==> src/rtl/rr_mux_4to1_16b.sv <==
// rr_mux_4to1_16b
// Merges words from four source channels onto one registered output stream.
// Channels are granted in round-robin order. Each accepted word is tagged with
// the 2-bit index of the channel it came from.
//
// Ports
//   clk        rising-edge clock
//   rst_n      asynchronous active-low reset
//   in_data0-3 per-channel data
//   in_valid   bit i: channel i offers a word
//   in_ready   bit i: channel i's word is accepted this cycle (at most one bit high)
//   out_data   registered merged data
//   out_sel    registered source index of out_data
//   out_valid  out_data/out_sel hold a word
//   out_ready  consumer accepts the held word this cycle
//   rr_ptr     channel that currently has the highest priority (debug)
module rr_mux_4to1_16b #(
  parameter int unsigned WIDTH = 16
) (
  input  logic             clk,
  input  logic             rst_n,
  input  logic [WIDTH-1:0] in_data0,
  input  logic [WIDTH-1:0] in_data1,
  input  logic [WIDTH-1:0] in_data2,
  input  logic [WIDTH-1:0] in_data3,
  input  logic [3:0]       in_valid,
  output logic [3:0]       in_ready,
  output logic [WIDTH-1:0] out_data,
  output logic [1:0]       out_sel,
  output logic             out_valid,
  input  logic             out_ready,
  output logic [1:0]       rr_ptr
);

  logic [WIDTH-1:0] out_data_q, out_data_d;
  logic [1:0]       out_sel_q, out_sel_d;
  logic             out_valid_q, out_valid_d;
  logic [1:0]       rr_ptr_q, rr_ptr_d;

  logic             can_load;
  logic             grant_valid;
  logic [1:0]       grant_idx;
  logic [1:0]       scan_idx;
  logic [WIDTH-1:0] grant_data;
  logic             xfer;

  // The slot can take a word if it is empty or is being drained this cycle.
  assign can_load = !out_valid_q || out_ready;

  // Round-robin scan starting at rr_ptr; 2-bit addition wraps naturally.
  always_comb begin
    grant_valid = 1'b0;
    grant_idx   = 2'd0;
    scan_idx    = 2'd0;
    for (int k = 0; k < 4; k++) begin
      scan_idx = rr_ptr_q + 2'(k);
      if (!grant_valid && in_valid[scan_idx]) begin
        grant_valid = 1'b1;
        grant_idx   = scan_idx;
      end
    end
  end

  assign xfer = grant_valid && can_load;

  always_comb begin
    in_ready = 4'b0000;
    if (xfer) begin
      in_ready[grant_idx] = 1'b1;
    end
  end

  always_comb begin
    grant_data = in_data0;
    unique case (grant_idx)
      2'd0: grant_data = in_data0;
      2'd1: grant_data = in_data1;
      2'd2: grant_data = in_data2;
      2'd3: grant_data = in_data3;
      default: grant_data = in_data0;
    endcase
  end

  // Load and drain may happen on the same edge, giving one word per cycle.
  always_comb begin
    out_data_d  = out_data_q;
    out_sel_d   = out_sel_q;
    out_valid_d = out_valid_q;
    rr_ptr_d    = rr_ptr_q;
    if (xfer) begin
      out_data_d  = grant_data;
      out_sel_d   = grant_idx;
      out_valid_d = 1'b1;
      rr_ptr_d    = grant_idx + 2'd1;
    end else if (out_valid_q && out_ready) begin
      out_valid_d = 1'b0;
    end
  end

  always_ff @(posedge clk or negedge rst_n) begin
    if (!rst_n) begin
      out_data_q  <= '0;
      out_sel_q   <= 2'd0;
      out_valid_q <= 1'b0;
      rr_ptr_q    <= 2'd0;
    end else begin
      out_data_q  <= out_data_d;
      out_sel_q   <= out_sel_d;
      out_valid_q <= out_valid_d;
      rr_ptr_q    <= rr_ptr_d;
    end
  end

  assign out_data  = out_data_q;
  assign out_sel   = out_sel_q;
  assign out_valid = out_valid_q;
  assign rr_ptr    = rr_ptr_q;

endmodule

==> config.mk <==
export PLATFORM = asap7
export DESIGN_NAME = rr_mux_4to1_16b
export DESIGN_NICKNAME = d
export VERILOG_FILES = /design/src/rtl/rr_mux_4to1_16b.sv
export SDC_FILE = /design/constraint.sdc
export NUM_CORES = 1
export LEC_CHECK = 0
export CORE_UTILIZATION = 54
export CORNER = TC
export CTS_BUF_LIST = BUFx4_ASAP7_75t_R
export DETAILED_ROUTE_END_ITERATION = 12
export DONT_BUFFER_PORTS = 1
export GPL_TIMING_DRIVEN = 0
export PLACE_DENSITY = 0.73
export SLEW_MARGIN = 40
export SYNTH_ARGS = -nofsm -noshare
export SYNTH_HDL_FRONTEND = slang
export SYNTH_SLANG_ARGS = --single-unit
==> constraint.sdc <==
# times in ps, capacitances in fF
create_clock -name clk -period 440 [get_ports clk]
set_input_delay 66 -clock clk [delete_from_list [all_inputs] [get_ports clk]]
set_output_delay 66 -clock clk [all_outputs]
set_load 1 [all_outputs]
==> results of run 1 <==
[where the power goes]
group | total (mW) | switching [mW] | internal, mW | leakage [nW]
Combinational | 0.153 | 0.0786 | 0.0746 | 12.3
Clock | 0.0333 | 0.0169 | 0.0164 | 0.477
Sequential | 0.102 | 0.0112 | 0.0904 | 3.91
[cells by family (layout without fill, tap and decap cells)]
logic type	count (synthesis)	in the layout
flops	21	21
other cells	1	21
compound gates	63	63
buf+inv	41	46
xor+xnor	1	1
simple gates	56	56
[path summary, 6_finish.rpt]
kind	slack (ps)	depth (start not counted)	end
max	60	7	in_ready[1]
min	19	2	out_valid
max reg2reg	134	7	out_data[1]
min reg2reg	75	2	rr_ptr[0]
max in group asynchronous	394	1	out_data[9]
min in group asynchronous	21	1	out_data[11]
[per-stage QoR]
step | cells | power (mW) | setup slack, ps
2_1_floorplan | 203 | 0.236 | 136
3_5_place_dp | 251 | 0.255 | 121
3_3_place_gp | 251 | 0.252 | 122
4_1_cts | 256 | 0.288 | 61.7
6_report | 256 | 0.288 | 60.5
5_1_grt | 256 | 0.298 | 52.6
[area by class of cell]
type                       count  area [sq um]
inverter                      27          1.20
buffer                        14          1.27
tap                           48          1.40
sequential                    21          7.96
tie                           21         0.919
multi-input combinational    120          13.4
clock buffer                   4         0.408
fill                         252          16.1
timing repair buffer           1        0.0729
[layer usage]
metal,vias up,wire [um],share of wire (%)
M5,0,50,8.3
M3,184,269,45
M6,0,0,0
M7,-,0,0
M1,690,-,-
M4,49,77,13
M2,1004,206,34
[cell usage in the layout (no fill, tap or decap), drive strengths merged]
cell       Yosys  final
AND2          34     34
AND3           5      5
AND4           1      1
AO21          11     11
AO221         27     27
AO31           1      1
AOI21          1      1
AOI22          1      1
AOI221         2      2
BUF           14     19
DFFASRHQN     21     21
INV           27     27
NAND2          8      8
NOR2           2      2
OA21           3      3
OA211         16     16
OAI21          1      1
OR3            3      3
OR4            3      3
TIEHI          1     21
XNOR2          1      1
[registers in the layout, summed over array words and instances, names as in the netlist]
name	count
rr_ptr	2
out_data	16
out_sel	2
out_valid	1
==> out/metrics.cfg, run 1 <==
[routing]
wl_per_cell_um=2.36
viasPerCell=7.53
dr.pass1.iters=4
wl_um=603
final_antenna_net_count=0
vias=1927
drcViolationCount=0
first_iter_violations=90

[power]
powerDensity_mw_per_mm2=10800
ir_drop_mv=2.30
leakage_nw=16.7

[finish]
fin_nets=280
drive_gt1_share_pct=41.3
antenna_cells=0
areaGrowthSynthToFinish_pct=11.6
finish.utilization_pct=62.3
stdcell_area_sq_um=26.6

[cts]
insertion_delay_ps=52
path_clk_slew_ps=23
cts_tree=built
max-clock-path-buffers=2
clock_sinks=21
cts_resized=0
root_buffer=BUFx4
ctsHoldBuffers=1
cts_setup_buffers=0
cts_buffers=3
htreeDepth=1

[worst_setup_path]
cp_top_family=compound AO/OA/AOI/OAI gates
endpoint_kind=output port
slowest_stage=DFFASRHQNx1
reg2reg_from=rr_ptr[1]
cp_max_fo=10
crit_path_start_kind=flip-flop
slowest_delay_ps=63
cp-startpoint=rr_ptr[1]
arrival_ps=314
cp_num_buf_inv=3
cp.required_ps=374
setup.worst_path.class=reg -> out
crit_chain=BUFx6f > AND2x2 > AO21x1 > AO221x2 > BUFx3 > OR3x1 > INVx1

[sta]
drv_slew=0
max-slew-margin-rel_pct=70.6
finalHoldViolations=0
fin_skew_ps=3.00
whs_ps=18.6
max_freq_ghz=2.63
setup_viol=0
timing.final.crit_share_pct=86.3
rsz0062_at_grt=false
fin_tns_setup_ps=0
min_period_ps=380
tightest_slew_ps=94.1

[floorplan]
die_h_um=8.64
io_pins=96
start_util_pct=55.8
die_width_um=8.64
rows=24
core_sq_um=42.7
die_area_sq_um=74.7

[global_routing]
grt_busiest_layer=M2
use_m3_pct=18.3
grt_pass1_wl_um=911
grt_overflow=0
grt_max_degree=22
groute.usage.overall_pct=9.64
grt_util_m4_pct=3.76
use_m2_pct=20.6
grt_pass1_vias=1819

[synthesis]
synth_ff_type=DFFASRHQNx1
synth_seq_cells=21
synthCells=183
synth_warnings=1
synth_common_cells=AND2x2 (34), INVx1 (26), DFFASRHQNx1 (21)
synthArstFlopShare_pct=100
synth_compound_area_share_pct=34.4
netlist.top_cell.by_area=DFFASRHQNx1
synth_area_sq_um=23.8
synth_top_area_share_pct=33.4
synth_comb_area_leader=compound AO/OA/AOI/OAI gates
synth_cell_types=26
synth-simple-area-share_pct=21.0
synth-xor-area-share_pct=0.673
yosys.area_share.adder_pct=0
ys_top_cells_by_area=DFFASRHQNx1 (33%), AND2x2 (12%), AO221x1 (12%), OA211x2 (7.8%), AO221x2 (5.4%)
ys_seq_area_share_pct=33.4
avgSynthCellArea_sq_um=0.130
synth_most_common_cell=AND2x2

[placement]
hpwl_um=486
port-buffer-count=0
gp_congestion=0.543
placed_cell_area_sq_um=26.1

[hold_path]
hp-class=in -> reg
hold_start=out_ready

[run]
cap_viol_max_count=0

[outcome]
outcome=finished, final reports clean

No activity file was read; power rests on OpenSTA's default activity.
==> inputs of run 2 (changes only) <==
--- a/config.mk
+++ b/config.mk
@@ -5,6 +5,7 @@
 export SDC_FILE = /design/constraint.sdc
 export NUM_CORES = 1
 export LEC_CHECK = 0
+export ABC_AREA = 1
 export CORE_UTILIZATION = 54
 export CORNER = TC
 export CTS_BUF_LIST = BUFx4_ASAP7_75t_R
==> constraint.sdc (replaced) <==
# times in ps, capacitances in fF
create_clock -name clk -period 440 [get_ports clk]
set_input_delay 66 -clock clk [delete_from_list [all_inputs] [get_ports clk]]
set_output_delay 66 -clock clk [all_outputs]
set_load 2 [all_outputs]
==> run 2 against run 1 <==
Effect of this change: sequential cell count is the same; worst hold slack got worse by 16 ps; synthesized area up 66%; via count rose by 34%; setup slack worse by 48 ps; first-iteration DRC count is 63% lower; register-to-register slack worse by 58 ps.
==> out/metrics.cfg, run 2 <==
[outcome]
outcome=finished, final reports clean  ; unchanged

[synthesis]
synth_cell_types=26  ; unchanged
synthArstFlopShare_pct=100  ; unchanged
netlist.top_cell.by_area=NOR3x1  ; was DFFASRHQNx1
synth_most_common_cell=INVx1  ; was AND2x2
synth_top_area_share_pct=24.8  ; was 33.4%
synthCells=321  ; was 183
avgSynthCellArea_sq_um=0.123  ; was 0.130 sq um
synth_common_cells=INVx1 (88), NOR3x1 (61), NOR2x1 (28)  ; was AND2x2 (34), INVx1 (26), DFFASRHQNx1 (21)
ys_seq_area_share_pct=20.2  ; was 33.4%
synth_area_sq_um=39.5  ; was 23.8 sq um
synth_warnings=1  ; unchanged
synth_ff_type=DFFASRHQNx1  ; unchanged
synth_seq_cells=21  ; unchanged
ys_top_cells_by_area=NOR3x1 (25%), DFFASRHQNx1 (20%), INVx1 (9.7%), AOI21x1 (6.8%), NOR2x1 (6.2%)  ; was DFFASRHQNx1 (33%), AND2x2 (12%), AO221x1 (12%), OA211x2 (7.8%), AO221x2 (5.4%)

[worst_setup_path]
reg2reg_from=rr_ptr[0]  ; was rr_ptr[1]
cp_max_fo=10  ; unchanged
rr_worst_depth=13  ; was 7
r2r-end=out_data[0]  ; was out_data[1]
crit_path_start_kind=flip-flop  ; unchanged
endpoint_kind=output port  ; unchanged
cp-startpoint=rr_ptr[0]  ; was rr_ptr[1]
cp.required_ps=374  ; about the same
setup.worst_path.class=reg -> out  ; unchanged
arrival_ps=362  ; was 314 ps
r2r_slack_ps=75  ; was 134 ps

[hold_path]
hp-class=in -> reg  ; unchanged
hold_start=out_ready  ; unchanged
holdPathStages=1  ; was 2
holdPathEnd=out_valid  ; unchanged

[routing]
drcViolationCount=0  ; unchanged
vias=2588  ; was 1,927
final_antenna_net_count=0  ; unchanged
dr.pass1.iters=2  ; was 4
wl_um=794  ; was 603 um
wl_per_cell_um=1.93  ; was 2.36 um
first_iter_violations=33  ; was 90
viasPerCell=6.30  ; was 7.53

[cts]
max-clock-path-buffers=2  ; unchanged
insertion_delay_ps=53  ; was 52 ps
path_clk_slew_ps=24  ; was 23 ps
htreeDepth=1  ; unchanged
cts_buffers=3  ; unchanged
root_buffer=BUFx4  ; unchanged
clock_sinks=21  ; unchanged
cts_tree=built  ; unchanged

[sta]
max-slew-margin-rel_pct=69.9  ; was 70.6%
setup_viol=0  ; unchanged
drv_slew=0  ; unchanged
timing.final.crit_share_pct=97.2  ; was 86.3%
rsz0062_at_grt=false  ; unchanged
min_period_ps=428  ; was 380 ps
fin_tns_setup_ps=0  ; unchanged
finalHoldViolations=0  ; unchanged
fin_skew_ps=1.65  ; was 3.00 ps
tightest_slew_ps=96.4  ; was 94.1 ps
max_freq_ghz=2.34  ; was 2.63 GHz

[finish]
fillers=425  ; was 252
areaGrowthSynthToFinish_pct=8.86  ; was 11.6%
layout_common_cells=INVx1 (88), NOR3x1 (61), NOR2x1 (27)  ; was AND2x2 (34), INVx1 (26), DFFASRHQNx1 (21), TIEHIx1 (21), AO221x1 (19)
stdcell_count=411  ; was 256
mostFrequentLayoutCell=INVx1  ; was AND2x2
fin_nets=421  ; was 280
finish.utilization_pct=60.6  ; was 62.3%
largest_register_ffs=16  ; unchanged
drive_gt1_share_pct=20.9  ; was 41.3%
antenna_cells=0  ; unchanged

[placement]
port-buffer-count=0  ; unchanged
placedCellCount=403  ; was 251
hpwl_um=642  ; was 486 um
gp_congestion=0.532  ; was 0.543

[global_routing]
grt_pass1_wl_mm=1.25  ; was 911 um
grt_overflow=0  ; unchanged
grt_pass1_vias=2656  ; was 1,819
groute.usage.overall_pct=8.93  ; was 9.64%
grt_max_degree=22  ; unchanged

[floorplan]
io_pins=96  ; unchanged
die_area_sq_um=111  ; was 74.7 sq um
core_sq_um=71.0  ; was 42.7 sq um
die_h_um=10.6  ; was 8.64 um
rows=31  ; was 24
start_util_pct=55.7  ; was 55.8%
die_width_um=10.6  ; was 8.64 um

[run]
cap_viol_max_count=0  ; unchanged

run 2: cell count changes after synthesis, sizes merged, moves of 4 or more:
cell	change
NOR3	+66
INV	+65
NOR2	+33
AND2	-32
AO221	-27
AOI21	+22
NAND2	+17
OA211	-16
OA21	+14
OAI21	+9
AO21	-7
AND3	-4
BUF	+4
run 2: metrics by stage:
step / area, sq um / worst slack (ps) / hold WS (ps)
after floorplan: 40.4 / 85.1 / 44.8
after global placement: 42.2 / 64.3 / 45.3
after detailed placement: 42.2 / 63.7 / 45.2
after CTS: 42.6 / 1.86 / 2.77
after global routing: 43.0 / 0.229 / 2.47
final: 43.0 / 12.3 / 2.94
run 2: final cells by class:
class                           instances  area (sq um)  share of cell area, %
Buffer                                 18          2.99                   6.95
Multi-Input combinational cell        189          24.4                   56.8
Timing Repair Buffer                    4         0.335                  0.780
Tap cell                               62          1.81                   4.20
Sequential cell                        21          7.96                   18.5
Clock buffer                            3         0.306                  0.712
Clock inverter                          1        0.0583                  0.136
Inverter                               92          4.21                   9.80
Tie cell                               21         0.919                   2.14
run 2: cell families after synthesis:
kind of cell	after synthesis	synth area share, %
compound gates	54	15.1
simple gates	133	45.6
flops	21	20.2
other cells	1	0.111
buf+inv	110	18.2
xor+xnor	2	0.849
run 2: worst max-delay path, cell delays in order, from the launching register on:
cell	delay, ps
DFFASRHQNx1	70
BUFx12f	28
BUFx12f	25
OR2x2	25
NAND2x1	11
NAND2x1	11
NOR2x1	19
NAND2x1	14
NAND3x1	27
BUFx6f	32
NAND2x1	16
NOR2x1	20
run 2: routing by layer:
| metal | up-vias | track usage (%) | wire length [um] |
|---|---|---|---|
| M7 | - | 0 | 0 |
| M6 | 0 | 0 | 0 |
| M5 | 0 | 3.65 | 59 |
| M4 | 52 | 2.70 | 89 |
| M3 | 175 | 17.9 | 356 |
| M2 | 1359 | 19.3 | 288 |
| M1 | 1002 | - | - |
run 2: repair_timing:
item	4_1_cts	5_1_grt
hold buffers	1	0
setup endpoints to repair	0	2
setup buffers	0	3
gates resized for setup	0	2
hold endpoints to repair	21	0
run 2: how the worst max path moves through the flow:
stage | depth (start not counted) | endpoint
floorplan | 12 | in_ready[0]
global placement | 9 | in_ready[1]
detailed placement | 9 | in_ready[1]
CTS | 9 | in_ready[1]
global route | 11 | in_ready[2]
finish | 11 | in_ready[2]
Power of run 2 is left out: the tool's default activity adds up to more than one toggle a clock period on the data nets, which glitch-free logic cannot reach.
==> inputs of run 3 (changes only) <==
--- a/config.mk
+++ b/config.mk
@@ -6,13 +6,13 @@
 export NUM_CORES = 1
 export LEC_CHECK = 0
 export ABC_AREA = 1
+export BUFFER_PORTS_ARGS = -buffer_cell BUFx2_ASAP7_75t_R
 export CORE_UTILIZATION = 54
 export CORNER = TC
 export CTS_BUF_LIST = BUFx4_ASAP7_75t_R
 export DETAILED_ROUTE_END_ITERATION = 12
-export DONT_BUFFER_PORTS = 1
 export GPL_TIMING_DRIVEN = 0
-export PLACE_DENSITY = 0.73
+export PLACE_DENSITY = 0.85
 export SLEW_MARGIN = 40
 export SYNTH_ARGS = -nofsm -noshare
 export SYNTH_HDL_FRONTEND = slang
==> run 3 against run 2 <==
Effect of this change: the run now ends with setup timing unresolved; final cell count is 24% higher; via count is 16% higher; worst hold slack better by 17 ps; sequential cell count did not move; setup slack got worse by 14 ps; critical endpoint is now in_ready[0]; highest routed layer unchanged.
==> out/metrics.cfg, run 3 (synthesis results as in run 2) <==
[routing]
first_iter_violations=18  ; was 33
final_antenna_net_count=0  ; unchanged
drcViolationCount=0  ; unchanged
viasPerCell=5.88  ; was 6.30
dr.pass1.iters=3  ; was 2
vias=2991  ; was 2,588
wl_per_cell_um=1.67  ; was 1.93 um
wl_um=849  ; was 794 um

[cts]
ctsHoldBuffers=0  ; was 1
cts_tree=built  ; unchanged
path_clk_slew_ps=26  ; was 24 ps
root_buffer=BUFx4  ; unchanged
insertion_delay_ps=53  ; about the same
max-clock-path-buffers=2  ; unchanged
htreeDepth=1  ; unchanged
clock_sinks=21  ; unchanged
cts_buffers=3  ; unchanged

[finish]
drive_gt1_share_pct=38.7  ; was 20.9%
fin_nets=519  ; was 421
layout_common_cells=BUFx2 (97), INVx1 (88), NOR3x1 (61)  ; was INVx1 (88), NOR3x1 (61), NOR2x1 (27)
antenna_cells=0  ; unchanged
finish.utilization_pct=70.9  ; was 60.6%
multi_input_area_sq_um=24.5  ; was 24.4 sq um
fillers=383  ; was 425
largest_register_ffs=16  ; unchanged
regArea_sq_um=7.96  ; unchanged
mostFrequentLayoutCell=BUFx2  ; was INVx1
areaGrowthSynthToFinish_pct=27.4  ; was 8.86%

[worst_setup_path]
cp_max_fo=10  ; unchanged
arrival_ps=376  ; was 362 ps
setup.worst_path.class=reg -> out  ; unchanged
crit_path_start_kind=flip-flop  ; unchanged
cp.required_ps=374  ; about the same
endpoint_kind=output port  ; unchanged

[floorplan]
start_util_pct=55.7  ; unchanged
io_pins=96  ; unchanged
rows=31  ; unchanged
die_area_sq_um=111  ; unchanged
die_width_um=10.6  ; unchanged
die_h_um=10.6  ; unchanged
core_sq_um=71.0  ; unchanged

[global_routing]
groute.usage.overall_pct=9.79  ; was 8.93%
grt_overflow=0  ; unchanged
grt_max_degree=22  ; unchanged
grt_pass1_vias=3089  ; was 2,656
grt_pass1_wl_mm=1.40  ; was 1.25 mm

[sta]
max_freq_ghz=2.26  ; was 2.34 GHz
rsz0062_at_grt=true  ; was false
worst_slack_ps=-1.76  ; was 12.3 ps
timing.final.crit_share_pct=100  ; was 97.2%
max-slew-margin-rel_pct=68.5  ; was 69.9%
min_period_ps=442  ; was 428 ps
finalHoldViolations=0  ; unchanged
drv_slew=0  ; unchanged
tightest_slew_ps=101  ; was 96.4 ps
setup_viol=1  ; was 0
fin_skew_ps=1.70  ; was 1.65 ps

[run]
cap_viol_max_count=0  ; unchanged

[outcome]
violations=setup timing
outcome=finished, violations left  ; was finished, final reports clean

[hold_path]
hp-class=in -> async  ; was in -> reg

[placement]
hpwl_um=692  ; was 642 um
gp_congestion=0.552  ; was 0.532
port-buffer-count=95  ; was 0

==> run 3: cell types whose count changed in the layout (fill, tap and decap cells not counted) <==
cell / previous run / this run
BUFx12: 0 / 1
BUFx12f: 6 / 5
BUFx2: 4 / 97
BUFx3: 5 / 10
NAND2x1: 18 / 16
NAND2x2: 7 / 9
==> run 3: area by class of cell <==
cell class	instances	area share [%]
multi-input combinational	189	48.8
sequential	21	15.8
timing repair buffer	102	15.0
inverter	92	8.38
buffer	18	5.88
tap	62	3.59
tie	21	1.83
clock buffer	3	0.609
clock inverter	1	0.116
==> run 3: worst paths after layout <==
check / start / to / slack [ps] / cells past startpoint
setup / recovery: rr_ptr[0] / in_ready[0] / -2 / 13
hold / removal: rst_n / out_data[1] / 20 / 1
setup reg to reg: rr_ptr[0] / out_data[10] / 70 / 13
hold reg to reg: out_sel[0] / out_sel[0] / 59 / 1
max in group asynchronous: rst_n / out_data[2] / 393 / 1
min in group clk: out_ready / out_valid / 21 / 2
==> run 3: critical path, cell delays in order (launching register included) <==
cell and delay (ps):
DFFASRHQNx1 64, BUFx12 34, BUFx12f 26, NOR2x2 16
NOR2x2 17, NAND2x2 19, NAND2x2 17, NAND2x2 14
OAI21x1 17, NOR2x2 22, NAND2x2 13, BUFx6f 23
NOR2x1 11, BUFx2 22
==> run 3: metal layers <==
layer	global-route usage, %	wire [um]	share of wire, %	up-vias
M1	-	-	-	1198
M2	20.8	284	33	1539
M3	20.2	404	48	195
M4	2.34	99	12	59
M5	4.18	60	7.1	0
M6	0	0	0	0
M7	0	0	0	-
==> run 3: timing repair <==
| action | CTS | global route |
|---|---|---|
| pin swaps | 2 | 1 |
| endpoints found under the setup margin | 3 | 4 |
| resized for setup | 2 | 4 |
| setup buffers | 6 | 1 |
==> run 3: metrics by stage <==
stage / instances / worst slack (ps) / TNS, ps / cell area (sq um) / hold slack [ps]
final: 509 / -1.76 / -1.76 / 50.3 / 19.8
after global routing: 509 / -13.9 / -14.6 / 50.3 / 20.1
after CTS: 508 / -1.40 / -1.40 / 50.0 / 20.5
after detailed placement: 498 / 47.0 / 0 / 49.1 / 59.8
after global placement: 498 / 50.1 / 0 / 49.1 / 59.0
after floorplan: 341 / 85.1 / 0 / 40.4 / 44.8
Power of run 3 is left out for the same reason.
